<file path="src/rtl/dev_hex_mux.sv">
// dev_hex_mux: time-multiplexed N-digit seven-segment hex display driver.
// Scans DIGITS common-pin displays in turn. A blank gap precedes every lit digit,
// and the displayed value is latched once per frame so digits never tear.
// Optional build macro DEV_HEX_LZB_EN enables leading-zero blanking.
module dev_hex_mux #(
    parameter int DIGITS       = 4,
    parameter int SCAN_CYCLES  = 12000,
    parameter int BLANK_CYCLES = 120,
    parameter int ACTIVE_LOW   = 0
) (
    input  logic                  clk,
    input  logic                  rst_n,
    input  logic                  en,
    input  logic [4*DIGITS-1:0]   hex_val,
    input  logic [DIGITS-1:0]     dp,
    output logic [7:0]            seg,
    output logic [DIGITS-1:0]     dig_sel,
    output logic                  frame_done
);

    localparam int   MAXC    = (SCAN_CYCLES > BLANK_CYCLES) ? SCAN_CYCLES : BLANK_CYCLES;
    localparam int   CNT_W   = (MAXC > 1) ? $clog2(MAXC) : 1;
    localparam int   IDX_W   = (DIGITS > 1) ? $clog2(DIGITS) : 1;
    localparam logic POL     = (ACTIVE_LOW != 0);
    localparam logic [CNT_W-1:0] BLANK_LAST = CNT_W'(BLANK_CYCLES - 1);
    localparam logic [CNT_W-1:0] SCAN_LAST  = CNT_W'(SCAN_CYCLES - 1);
    localparam logic [IDX_W-1:0] DIG_LAST   = IDX_W'(DIGITS - 1);

    typedef enum logic {
        ST_BLANK = 1'b0,
        ST_SHOW  = 1'b1
    } state_t;

    state_t                state_r, state_s;
    logic [IDX_W-1:0]      idx_r, idx_s;
    logic [CNT_W-1:0]      cnt_r, cnt_s;
    logic [4*DIGITS-1:0]   shadow_hex_r, shadow_hex_s;
    logic [DIGITS-1:0]     shadow_dp_r, shadow_dp_s;
    logic                  capture_s;
    logic                  wrap_s;
    logic                  show_s;
    logic [3:0]            nib_s;
    logic                  dpb_s;
    logic                  blank_s;
    logic [7:0]            seg_raw_s;
    logic [DIGITS-1:0]     dig_raw_s;
    logic [7:0]            seg_r;
    logic [DIGITS-1:0]     dig_sel_r;
    logic                  frame_done_r;
`ifdef DEV_HEX_LZB_EN
    logic                  zero_run_s;
`endif

    // Active-high seven-segment font, bit0..6 = a..g.
    function automatic logic [6:0] font7(input logic [3:0] nib);
        logic [6:0] f;
        case (nib)
            4'h0:    f = 7'h3F;
            4'h1:    f = 7'h06;
            4'h2:    f = 7'h5B;
            4'h3:    f = 7'h4F;
            4'h4:    f = 7'h66;
            4'h5:    f = 7'h6D;
            4'h6:    f = 7'h7D;
            4'h7:    f = 7'h07;
            4'h8:    f = 7'h7F;
            4'h9:    f = 7'h6F;
            4'hA:    f = 7'h77;
            4'hB:    f = 7'h7C;
            4'hC:    f = 7'h39;
            4'hD:    f = 7'h5E;
            4'hE:    f = 7'h79;
            4'hF:    f = 7'h71;
            default: f = 7'h00;
        endcase
        return f;
    endfunction

    // Next-state logic: blank/show phases, digit index and phase counter.
    always_comb begin
        state_s = state_r;
        idx_s   = idx_r;
        cnt_s   = cnt_r;
        wrap_s  = 1'b0;
        if (!en) begin
            state_s = ST_BLANK;
            idx_s   = '0;
            cnt_s   = '0;
        end else begin
            case (state_r)
                ST_BLANK: begin
                    if (cnt_r == BLANK_LAST) begin
                        state_s = ST_SHOW;
                        cnt_s   = '0;
                    end else begin
                        cnt_s = cnt_r + CNT_W'(1);
                    end
                end
                ST_SHOW: begin
                    if (cnt_r == SCAN_LAST) begin
                        state_s = ST_BLANK;
                        cnt_s   = '0;
                        if (idx_r == DIG_LAST) begin
                            idx_s  = '0;
                            wrap_s = 1'b1;
                        end else begin
                            idx_s = idx_r + IDX_W'(1);
                        end
                    end else begin
                        cnt_s = cnt_r + CNT_W'(1);
                    end
                end
                default: begin
                    state_s = ST_BLANK;
                    idx_s   = '0;
                    cnt_s   = '0;
                end
            endcase
        end
    end

    // Shadow capture once per frame, at the start of digit 0's blank gap.
    always_comb begin
        capture_s = en && (state_r == ST_BLANK) && (idx_r == '0) && (cnt_r == '0);
        if (capture_s) begin
            shadow_hex_s = hex_val;
            shadow_dp_s  = dp;
        end else begin
            shadow_hex_s = shadow_hex_r;
            shadow_dp_s  = shadow_dp_r;
        end
    end

    // Output decode from next state so the registered outputs track the state with no lag.
    always_comb begin
        show_s    = (state_s == ST_SHOW);
        nib_s     = 4'h0;
        dpb_s     = 1'b0;
        blank_s   = 1'b0;
        dig_raw_s = '0;
        for (int i = 0; i < DIGITS; i++) begin
            dig_raw_s[i] = show_s && (idx_s == IDX_W'(i));
            nib_s        = (idx_s == IDX_W'(i)) ? shadow_hex_s[4*i +: 4] : nib_s;
            dpb_s        = (idx_s == IDX_W'(i)) ? shadow_dp_s[i] : dpb_s;
        end
`ifdef DEV_HEX_LZB_EN
        // A digit above 0 is blanked when it and every higher nibble are zero.
        zero_run_s = 1'b1;
        for (int i = DIGITS - 1; i > 0; i--) begin
            zero_run_s = zero_run_s & (shadow_hex_s[4*i +: 4] == 4'h0);
            blank_s    = (idx_s == IDX_W'(i)) ? zero_run_s : blank_s;
        end
`else
        blank_s = 1'b0;
`endif
        if (show_s) begin
            seg_raw_s = {dpb_s, (blank_s ? 7'h00 : font7(nib_s))};
        end else begin
            seg_raw_s = 8'h00;
        end
    end

    // State, shadow and output registers; polarity applied on the way out.
    always_ff @(posedge clk or negedge rst_n) begin
        if (!rst_n) begin
            state_r      <= ST_BLANK;
            idx_r        <= '0;
            cnt_r        <= '0;
            shadow_hex_r <= '0;
            shadow_dp_r  <= '0;
            frame_done_r <= 1'b0;
            seg_r        <= {8{POL}};
            dig_sel_r    <= {DIGITS{POL}};
        end else begin
            state_r      <= state_s;
            idx_r        <= idx_s;
            cnt_r        <= cnt_s;
            shadow_hex_r <= shadow_hex_s;
            shadow_dp_r  <= shadow_dp_s;
            frame_done_r <= wrap_s;
            seg_r        <= seg_raw_s ^ {8{POL}};
            dig_sel_r    <= dig_raw_s ^ {DIGITS{POL}};
        end
    end

    assign seg        = seg_r;
    assign dig_sel    = dig_sel_r;
    assign frame_done = frame_done_r;

endmodule

</file>
<file path="config.mk">
export PLATFORM = ihp-sg13g2
export DESIGN_NAME = dev_hex_mux
export DESIGN_NICKNAME = d
export VERILOG_FILES = /design/src/rtl/dev_hex_mux.sv
export SDC_FILE = /design/constraint.sdc
export NUM_CORES = 1
export LEC_CHECK = 0
export BUFFER_PORTS_ARGS = -buffer_cell sg13g2_buf_4
export CORE_AREA = 25 25 116 119
export CTS_BUF_LIST = sg13g2_buf_4 sg13g2_buf_8
export DETAILED_ROUTE_END_ITERATION = 16
export DIE_AREA = 0 0 141 144
export PLACE_DENSITY = 0.78
export SYNTH_ARGS = -nofsm -noshare
export SYNTH_HDL_FRONTEND = slang
export SYNTH_SLANG_ARGS = --single-unit
</file>
<file path="constraint.sdc">
create_clock -name clk -period 3.4 [get_ports clk]
set_clock_uncertainty 0.2 [all_clocks]
set_input_delay 0.34 -clock clk [delete_from_list [all_inputs] [get_ports clk]]
set_output_delay 0.34 -clock clk [all_outputs]
set_load 0.05 [all_outputs]
</file>
---- Word level (Yosys, flattened, before mapping) ----
Memory sizes are Yosys's and may differ from the RTL's.
Cells that the tools add are included.
operators by class
  bitwise gates (word level) .............. 1
  mux-type cells .......................... 27
  reduce and logical (&&, ||, !) cells .... 10
  add/sub/neg operators ................... 2
  equal/unequal tests ..................... 6
operator list
  cell                   number
  $mux 14                3
  $pmux 14 s2            1
  $mux 4                 5
  $mux 16                1
  $add 14x1->14 const B  1
  $eq 14x14->1 const B   1
  $eq 14x7->1 const B    1
  $logic_not 14->1       1
  $mux 1                 11
  $mux 2                 4
  $mux 8                 1
  $logic_and 1x1->1      7
  $eq 2x2->1 const B     3
  $logic_not 2->1        2
  $add 2x1->2 const B    1
  $eq 2x1->1 const B     1
  $pmux 1 s2             1
  $not 1->1              1
word-level totals
  bits in registers ....................... 50
  ROM bits ................................ 112
  bits of input ports ..................... 23
  memories ................................ 1
memory list
  memory            depth  width  read ports  clocked after Yosys merged registers in  write ports  line  source
  (name not given)  16     7      1           0                                        0            57    case (nib)

---- Longest topological paths before layout ----
Gate-level depths: netlist (run 1).
An unclocked memory read counts as a cell.
  depth in word-level cells ............... 12
  gate-level depth with buffers ........... 11

---- Worst setup path after synthesis (run 1) ----
No wires, ideal clock.
  path kind ............................... input port to flip-flop
  start point ............................. in en
  end point ............................... reg seg_r[6], in the netlist seg[6]
  arrival ................................. 1.706 ns
  cell stages on the path ................. 9
  setup time .............................. 0.123 ns
  slack ................................... 1.370 ns
  cells stage by stage .................... nor2b_1 nand3_1 nor3_2 buf_8 mux2_1 a221oi_1 buf_4 mux2_1 a21oi_1
between the ends
  elaborated cells on any way between the ends .. 16
  those cells by class .................... eq/ne (3); mux (8); reduce/logical (4); memory (1)
RTL lines
  what                            line  source
  from (decl)                     13    input logic en,
  $logic_and 1x1->1 (3 in a row)  124   capture_s = en && (state_r == ST_BLANK) && (idx_r == '0) && (cnt_r == '0);
  $mux 16                         125   if (capture_s) begin
  net shadow_hex_s[8]             37    logic [4*DIGITS-1:0] shadow_hex_r, shadow_hex_s;
  $mux 4 (2 in a row)             143   nib_s = (idx_s == IDX_W'(i)) ? shadow_hex_s[4*i +: 4] : nib_s;
  $mem_v2 16x7                    -
  $mux 8                          156   if (show_s) begin
  net seg_raw_s[6]                45    logic [7:0] seg_raw_s;
  to (signal assigned)            172   seg_r <= {8{POL}};
  to (signal assigned)            181   seg_r <= seg_raw_s ^ {8{POL}};
  to (decl)                       47    logic [7:0] seg_r;
The timed path passes the listed nets, and every way through them passes these cells.

---- Final worst setup path (run 1) ----
  start point ............................. reg cnt_r[7]
  end point ............................... reg seg_r[0], in the netlist seg[0]
between the ends
  longest elaborated chain between the ends .. 11
  elaborated cells on any way between the ends .. 22
  those cells by class .................... eq/ne (5); mux (13); reduce/logical (3); memory (1)
ends and longest elaborated chain
  what                    line  source
  from (decl)             36    logic [CNT_W-1:0] cnt_r, cnt_s;
  from (signal assigned)  177   cnt_r <= cnt_s;
  $eq 14x14->1            100   if (cnt_r == SCAN_LAST) begin
  $mux 2                  100
  $mux 2                  90    case (state_r)
  $mux 2                  85    if (!en) begin
  $logic_not 2->1         143
  $mux 4 (4 in a row)     143
  $mem_v2 16x7            -
  $mux 8 (*)              156
  net seg_raw_s[0]        45
The timed path passes the listed nets; every way through them passes the cells marked *.

==> metrics.cfg, run 1 <==
[power]
power.share.clock_pct=17.7
leakagePower_nw=223
p_comb_share_pct=13.6
pwr-share-seq_pct=68.7
power_switching_uw=225
powerDensity_mw_per_mm2=252
internal_power_mw=1.06
p_sw_share_pct=17.5
peakVddDrop_mv=3.49

[placed_design]
gp_congestion=0.500
portBuffers=35
dp_hpwl_um=5820
place_inst=274

[min_path]
worstHoldPathType=in2reg

[critical_path]
cp_max_fo=7
worst-setup-path-type=reg2reg
crit_required_ps=3290
critical_path_arrival_ps=2210
cp-end-kind=flop
startpoint_type=flop

[yosys]
avgSynthCellArea_sq_um=19.0
syn_inst=232
ys.warnings.count=1
synth_ff_type=dfrbpq_1
yosysTopAreaCell=dfrbpq_1
ys_ff_latch=50
synth.most_common_cell=dfrbpq_1
yosysSeqAreaShare_pct=55.5
synth_top_area_share_pct=55.5
synthTopCellsByArea=dfrbpq_1 (56%), mux2_1 (8.6%), nor2_1 (4.8%)
synth_nets=255
ys_types=36
synthesis.area_sq_mm=0.00441
synth_commonest_cells=dfrbpq_1 (50), nor2_1 (29), mux2_1 (21)

[grt]
track_usage_pct=5.15
antenna_found_initial=0
grt_pass1_vias=1854
grt_pass1_wl_um=11800
globalRouteOverflowTotal=0
grt_max_degree=9

[run_status]
outcome=finished, final reports clean

[clock_tree]
cts_tree=done
hold_buffers=0
post_cts_resized=0
cts_setup_buffers=0
htree_levels=3
clk_pin_slew_ps=50
cts_made_buffers=9
clk_path_buf_depth=2
worstSkewPairLatency_ps=230
clockRootBuffer=buf_4
clock-sinks=50

[route]
metal4_length_um=28
vias=1785
drc=0
top_layer_used=Metal4
routed_via_density=6.18
antenna_left=0
wl_metal2_um=3850
first_iter_violations=93
wl_per_cell_um=25.4
wl_metal3_um=3460
wirelength_um=7340
dr.pass1.iters=4

[finish]
nFillCells=420
antenna_cells=0
fin_cells=289
seq_area_sq_mm=0.00245
nets=308
multi_input_area_sq_mm=0.00183
drive_above_1_share_pct=19.0
syn_to_final_growth_pct=15.7

[floorplan]
coreArea_sq_mm=0.00819
row_count=24
dieArea_sq_mm=0.0203
start_util_pct=53.9
die_h_um=144
nWellTaps=0
die_w_um=141
io_pins=36

[sta]
worst_pin_slew_ps=387
slew_violations=0
hold_viol_final=0
drv_fanout=0
tns_ps=0
post-route-min-period_ps=2320
finalCritPeriodShare_pct=68.1
final-setup-viol-count=0
rsz0062_at_grt=false
max_clock_freq_mhz=432
relSlewSlack_pct=84.6

[flow_run]
drv_cap=0

-- critical path: stages (launching register included) --
cell      delay [ps]
dfrbpq_1         220
nor4_2           150
nand3_1          290
or2_1            220
mux2_1           140
mux2_1           120
a221oi_1         330
buf_1            230
nor2_1            60
a21o_1           130
a221oi_1          80
-- state kept, by name (all words and copies together), names as in the netlist --
| register | cells |
|---|---|
| idx_r | 2 |
| state_r | 1 |
| seg | 8 |
| dig_sel | 4 |
| shadow_hex_r | 16 |
| shadow_dp_r | 4 |
| cnt_r | 14 |
| frame_done | 1 |
-- power by group through the flow --
stage	sequential [mW]	clock, mW	combinational [mW]
3_3_place_gp	0.894	0	0.171
2_1_floorplan	0.890	0	0.133
6_report	0.884	0.227	0.175
3_5_place_dp	0.896	0	0.174
4_1_cts	0.885	0.233	0.175
5_1_grt	0.888	0.255	0.193
-- layer usage --
layer | GRT usage, % | vias up
Metal5 | 0 | -
Metal2 | 12.6 | 822
Metal1 | - | 953
Metal4 | 0 | 0
Metal3 | 8.44 | 10
-- stage by stage --
stage                     hold WS, ps  cell area (sq um)  utilization (%)  total power [mW]  worst slack [ps]
final                            65.6               5100             62.3              1.29              1080
after floorplan                  79.4               4410                -              1.02              1370
after global routing             54.5               5100             62.3              1.34               880
after CTS                        59.8               5100             62.3              1.29              1120
after global placement           81.7               4940             60.4              1.06              1120
after detailed placement         84.5               4940             60.4              1.07              1060
-- logic make-up after synthesis --
logic type                count (synthesis)  share of synthesized area [%]
and+or+nand+nor                          98                           20.2
xor gates and xnor gates                 14                           4.61
muxes                                    23                           9.54
buffers and inverters                    17                           3.04
AOI/OAI and AO/OA                        30                           7.11
DFF                                      50                           55.5
-- final timing paths --
check,start,endpoint,slack (ps),cells past startpoint
max,cnt_r[7],seg[0],1080,10
min,hex_val[13],shadow_hex_r[13],70,3
max reg2reg,cnt_r[7],seg[0],1080,10
min reg2reg,idx_r[1],dig_sel[1],110,1
max in group asynchronous,rst_n,frame_done,2150,4
min in group asynchronous,rst_n,seg[5],110,1
-- cell type report --
class / count / share of cell area, %
flip-flops and latches: 50 / 48.0
repair buffers: 49 / 11.9
multi-input cells: 165 / 35.8
inverters: 10 / 1.07
clock inverters: 6 / 0.640
clock buffers: 9 / 2.56
-- placed cells by master (no fill, tap or decap), drive strengths merged --
cell type,instances
buf,58
and3,1
nand2b,2
nor2,30
and2,10
dfrbpq,50
xnor2,7
a21oi,9
nand3b,1
or2,2
o21ai,10
nand3,10
xor2,7
nand4,2
a21o,2
or4,1
a22oi,4
and4,2
nor4,6
a221oi,5
mux2,23
nor2b,6
inv,16
or3,1
nand2,20
nor3,4
No activity file was read; power rests on OpenSTA's default activity.
==> inputs of run 2 (changes only) <==
--- a/config.mk
+++ b/config.mk
@@ -6,10 +6,10 @@
 export NUM_CORES = 1
 export LEC_CHECK = 0
 export BUFFER_PORTS_ARGS = -buffer_cell sg13g2_buf_4
-export CORE_AREA = 25 25 116 119
+export CORE_AREA = 25 25 118 121
 export CTS_BUF_LIST = sg13g2_buf_4 sg13g2_buf_8
 export DETAILED_ROUTE_END_ITERATION = 16
-export DIE_AREA = 0 0 141 144
+export DIE_AREA = 0 0 143 146
 export PLACE_DENSITY = 0.78
 export SYNTH_ARGS = -nofsm -noshare
 export SYNTH_HDL_FRONTEND = slang
==> constraint.sdc (replaced) <==
create_clock -name clk -period 2.1 [get_ports clk]
set_clock_uncertainty 0.2 [all_clocks]
set_input_delay 0.21 -clock clk [delete_from_list [all_inputs] [get_ports clk]]
set_output_delay 0.21 -clock clk [all_outputs]
set_load 0.05 [all_outputs]
==> metrics.cfg, run 2 (synthesis results as in run 1) <==
[critical_path]
critical_path_arrival_ps=1930  ; -280 ps
timing.critical_path.buf_inv=3  ; +2
cp_max_fo=7  ; unchanged
r2r_setup_slack_ps=80  ; -1010 ps
crit_required_ps=2010  ; -1280 ps
cpLargestDelayFamily=simple AND/OR/NAND/NOR gates
path_cells=nor4_2, nand3_1, buf_1, nor3_2, buf_8, mux2_1, a22oi_1, nand2_2, buf_2, or2_2, xnor2_1, a21oi_1
startpoint_type=flop
cp-end-kind=flop
critical_path.max_stage_delay_ps=220  ; -110 ps
worst-setup-path-type=reg2reg
cpMaxStageDelayCell=dfrbpq_2

[finish]
largest_reg_flops=16  ; unchanged
regMostFlops=shadow_hex_r
syn_to_final_growth_pct=29.5
final_cell_mix=buf_4 (44), dfrbpq_1 (41), buf_1 (31)
fin_area_sq_mm=0.00571  ; +12%
nets=355  ; +15%
final_common_cell=buf_4
drive_above_1_share_pct=22.9  ; +3.9 points
antenna_cells=0  ; unchanged

[sta]
final-setup-viol-count=0  ; unchanged
post-route-min-period_ps=2020  ; -291 ps
fin_hold_ws_ps=84.8  ; +19.2 ps
tns_ps=0  ; unchanged
hold_viol_final=0  ; unchanged
drv_fanout=0  ; unchanged
slew_violations=0  ; unchanged
max_clock_freq_mhz=494  ; +14%
relSlewSlack_pct=89.9  ; +5.4 points
worst_pin_slew_ps=252  ; -135 ps
finalCritPeriodShare_pct=96.4  ; +28 points

[route]
routed_via_density=5.78  ; -6.4%
first_iter_violations=101  ; +8.6%
vias=1942  ; +8.8%
wirelength_um=8110  ; +11%
dr.pass1.iters=4  ; unchanged
antenna_left=0  ; unchanged
wl_per_cell_um=24.1  ; -4.9%
drc=0  ; unchanged

[power]
leakagePower_nw=228  ; +2.1%
power.share.clock_pct=17.2  ; -0.5 points
internal_power_mw=1.77  ; +67%
power_switching_uw=388  ; +72%
p_sw_share_pct=18.0  ; +0.49 points
powerDensity_mw_per_mm2=378  ; +50%
peakVddDrop_mv=4.68  ; +34%
pwr-share-seq_pct=66.4  ; -2.3 points
p_comb_share_pct=16.4  ; +2.8 points

[min_path]
worstHoldPathType=in2reg

[clock_tree]
clk_pin_slew_ps=50  ; about the same
worstSkewPairLatency_ps=230  ; about the same
clock-sinks=50  ; unchanged
cts_tree=done
clk_path_buf_depth=2  ; unchanged
htree_levels=3  ; unchanged
cts_made_buffers=9  ; unchanged
clockRootBuffer=buf_4

[grt]
antenna_found_initial=0  ; unchanged
grt_pass1_wl_um=12200  ; +4.0%
track_usage_pct=5.30  ; +0.14 points
globalRouteOverflowTotal=0  ; unchanged
grt_max_degree=9  ; unchanged
grt_pass1_vias=1964  ; +5.9%

[floorplan]
io_pins=36  ; unchanged
die_w_um=143  ; +1.4%
coreArea_sq_mm=0.00871  ; +6.4%
die_h_um=146  ; +1.4%
nWellTaps=0  ; unchanged
start_util_pct=50.6  ; -3.2 points
dieArea_sq_mm=0.0209  ; +2.8%
row_count=25  ; +4.2%

[placed_design]
gp_congestion=0.507  ; +1.5%
dp_hpwl_um=5900  ; +1.5%
placed_area_sq_mm=0.00499  ; +1.1%
portBuffers=35  ; unchanged

[flow_run]
drv_cap=0  ; unchanged

[run_status]
outcome=finished, final reports clean

run 2: cell types whose count changed in the layout (fill, tap and decap cells not counted), moves of 2 or more:
| cell | before | now |
|---|---|---|
| buf_1 | 14 | 31 |
| buf_2 | 0 | 7 |
| buf_8 | 0 | 2 |
| dfrbpq_1 | 50 | 41 |
| dfrbpq_2 | 0 | 9 |
| dlygate4sd3_1 | 0 | 21 |
run 2: tightest hold or removal path, stage by stage:
cell    delay [ps]
buf_4           60
inv_1          140
nor2_1          70
run 2: worst paths after layout:
| path | startpoint | end | depth (start not counted) |
|---|---|---|---|
| max in group asynchronous | rst_n | cnt_r[5] | 3 |
| setup reg to reg | cnt_r[6] | seg[1] | 12 |
| setup / recovery | cnt_r[6] | seg[1] | 12 |
| hold / removal | en | cnt_r[1] | 3 |
| hold reg to reg | shadow_hex_r[14] | shadow_hex_r[14] | 2 |
| min in group asynchronous | rst_n | idx_r[0] | 2 |
run 2: metal layers:
layer / global-route usage [%] / wire length [um]
Metal4: 0 / 180
Metal3: 8.20 / 3440
Metal2: 13.5 / 4490
Metal5: 0 / 0
run 2: repair_timing:
action | in CTS | in global routing
setup endpoints to repair | 0 | 9
hold endpoints to repair | 18 | 3
setup buffers | 0 | 19
hold buffers | 18 | 3
gates resized for setup | 0 | 21
run 2: area by class of cell:
| class | count | area, sq um |
|---|---|---|
| Inverter | 10 | 54.4 |
| Sequential cell | 50 | 2470 |
| Timing Repair Buffer | 96 | 1190 |
| Multi-Input combinational cell | 165 | 1840 |
| Fill cell | 427 | 3000 |
| Clock inverter | 6 | 32.7 |
| Clock buffer | 9 | 131 |
run 2: per-stage QoR:
step	util, %	std cells	setup slack (ps)	power (mW)
after floorplan	-	232	121	1.66
after global placement	57.3	281	115	1.73
after detailed placement	57.3	281	61.7	1.74
after CTS	62.6	314	45.8	2.13
after global routing	65.6	336	-68.4	2.24
final	65.6	336	76.2	2.16
run 2: power groups by stage:
stage	registers [mW]	clock network (mW)	logic (mW)
after floorplan	1.44	0	0.216
after global placement	1.45	0	0.288
after detailed placement	1.45	0	0.293
after CTS	1.43	0.379	0.317
after global routing	1.44	0.412	0.390
final	1.43	0.371	0.353
==> inputs of run 3 (changes only) <==
--- a/config.mk
+++ b/config.mk
@@ -10,7 +10,7 @@
 export CTS_BUF_LIST = sg13g2_buf_4 sg13g2_buf_8
 export DETAILED_ROUTE_END_ITERATION = 16
 export DIE_AREA = 0 0 143 146
-export PLACE_DENSITY = 0.78
+export PLACE_DENSITY = 0.81
 export SYNTH_ARGS = -nofsm -noshare
 export SYNTH_HDL_FRONTEND = slang
 export SYNTH_SLANG_ARGS = --single-unit
==> metrics.cfg, run 3 (synthesis results as in run 1) <==
[floorplan]
row_count=25  ; unchanged
nWellTaps=0  ; unchanged
io_pins=36  ; unchanged
dieArea_sq_mm=0.0209  ; unchanged
coreArea_sq_mm=0.00871  ; unchanged
die_h_um=146  ; unchanged
start_util_pct=50.6  ; unchanged
die_w_um=143  ; unchanged

[finish]
regMostFlops=shadow_hex_r
antenna_cells=0  ; unchanged
final_common_cell=dfrbpq_1
syn_to_final_growth_pct=27.8
drive_above_1_share_pct=20.3  ; -2.6 points
largest_reg_flops=16  ; unchanged
fin_cells=330  ; -1.8%
fin_area_sq_mm=0.00564  ; -1.3%
nets=349  ; -1.7%
final_util_pct=64.8  ; -0.85 points
final_cell_mix=dfrbpq_1 (46), buf_4 (44), nor2_1 (29), buf_1 (29), dlygate4sd3_1 (22)

[sta]
max_clock_freq_mhz=493  ; -0.32%
tns_ps=0  ; unchanged
fin_hold_ws_ps=89.1  ; +4.32 ps
worst_pin_slew_ps=233  ; -19.0 ps
finalCritPeriodShare_pct=96.7  ; +0.31 points
relSlewSlack_pct=90.7  ; +0.76 points
final-setup-viol-count=0  ; unchanged
post-route-min-period_ps=2030  ; +6.55 ps
hold_viol_final=0  ; unchanged
drv_fanout=0  ; unchanged
slew_violations=0  ; unchanged
setup_slack_ps=69.6  ; -6.55 ps

[grt]
track_usage_pct=5.31  ; +0.019 points
grt_max_degree=9  ; unchanged
antenna_found_initial=0  ; unchanged
globalRouteOverflowTotal=0  ; unchanged
grt_pass1_vias=1934  ; -1.5%
grt_pass1_wl_um=12400  ; +1.1%

[route]
antenna_left=0  ; unchanged
drc=0  ; unchanged
dr.pass1.iters=4  ; unchanged
wl_per_cell_um=24.4  ; +1.1%
metal4_length_um=318  ; +77%
routed_via_density=6.00  ; +3.8%
top_layer_used=Metal5
wl_metal2_um=4230  ; -5.7%
wirelength_um=8060  ; -0.69%
wl_metal3_um=3500  ; +1.6%
vias=1979  ; +1.9%
first_iter_violations=183  ; +81%

[clock_tree]
worstSkewPairLatency_ps=230  ; about the same
cts_tree=done
clockRootBuffer=buf_4
htree_levels=3  ; unchanged
clk_pin_slew_ps=50  ; about the same
clock-sinks=50  ; unchanged
cts_made_buffers=9  ; unchanged
clk_path_buf_depth=2  ; unchanged

[power]
internal_power_mw=1.76  ; -0.77%
p_comb_share_pct=15.6  ; -0.8 points
leakagePower_nw=234  ; +2.6%
p_sw_share_pct=17.9  ; -0.12 points
pwr-share-seq_pct=67.0  ; +0.6 points
powerDensity_mw_per_mm2=379  ; +0.40%
power_mw=2.14  ; -0.91%
power.share.clock_pct=17.4  ; +0.2 points
peakVddDrop_mv=3.58  ; -23%
power_switching_uw=382  ; -1.6%

[critical_path]
worst-setup-path-type=reg2reg
crit_required_ps=1990  ; -20 ps
critical_path_arrival_ps=1920  ; about the same
cp_max_fo=8  ; +1
startpoint_type=flop
cp-end-kind=flop

[placed_design]
pre_cts_ws_ps=38.8  ; -22.9 ps
placed_area_sq_mm=0.00500  ; +0.15%
gp_congestion=0.512  ; +0.87%
portBuffers=35  ; unchanged
place_inst=280  ; -0.36%
dp_hpwl_um=5990  ; +1.6%

[run_status]
outcome=finished, final reports clean

[min_path]
worstHoldPathType=in2reg

[flow_run]
drv_cap=0  ; unchanged

[run 3: cell types whose count changed in the layout (fill, tap and decap cells not counted), sizes merged]
cell,change
dlygate4sd3,+1
buf,-7
[run 3: final cells by class]
cell class | count | area (sq um)
Timing Repair Buffer | 90 | 1130
Clock inverter | 6 | 32.7
Inverter | 10 | 54.4
Clock buffer | 9 | 131
Multi-Input combinational cell | 165 | 1840
Sequential cell | 50 | 2460
Fill cell | 414 | 3070
[run 3: path summary, 6_finish.rpt]
| kind | from | endpoint | slack [ps] | cells after the start |
|---|---|---|---|---|
| min in group asynchronous | rst_n | seg[6] | 370 | 2 |
| max in group asynchronous | rst_n | cnt_r[5] | 780 | 4 |
| hold / removal | en | cnt_r[2] | 90 | 3 |
| setup / recovery | cnt_r[1] | seg[0] | 70 | 10 |
| setup reg to reg | cnt_r[1] | seg[0] | 70 | 10 |
| hold reg to reg | shadow_hex_r[13] | shadow_hex_r[13] | 110 | 2 |
[run 3: power groups by stage]
stage / Sequential, mW / Combinational, mW / Clock, mW
3_5_place_dp: 1.45 / 0.294 / 0
5_1_grt: 1.44 / 0.367 / 0.412
2_1_floorplan: 1.44 / 0.216 / 0
3_3_place_gp: 1.45 / 0.285 / 0
6_report: 1.43 / 0.334 / 0.371
4_1_cts: 1.43 / 0.317 / 0.379
[run 3: critical path: stages, from the launching register on]
cell and delay, ps:
dfrbpq_1 250, and4_1 210, and4_2 220, a21o_1 140, a22oi_1 150, buf_1 120, a22oi_1 150, and2_2 200
nor2_1 60, a21o_1 130, a221oi_1 90
[run 3: per-layer routing]
layer,vias to the layer above,global-route usage [%]
Metal1,1032,-
Metal2,889,13.5
Metal3,56,8.22
Metal4,2,0
Metal5,-,0
[run 3: repair_timing]
| item | in CTS | in global routing |
|---|---|---|
| hold buffers | 19 | 3 |
| endpoints found under the hold margin | 23 | 3 |
| setup buffers | 0 | 13 |
| gates resized for setup | 0 | 11 |
| setup endpoints to repair | 0 | 7 |
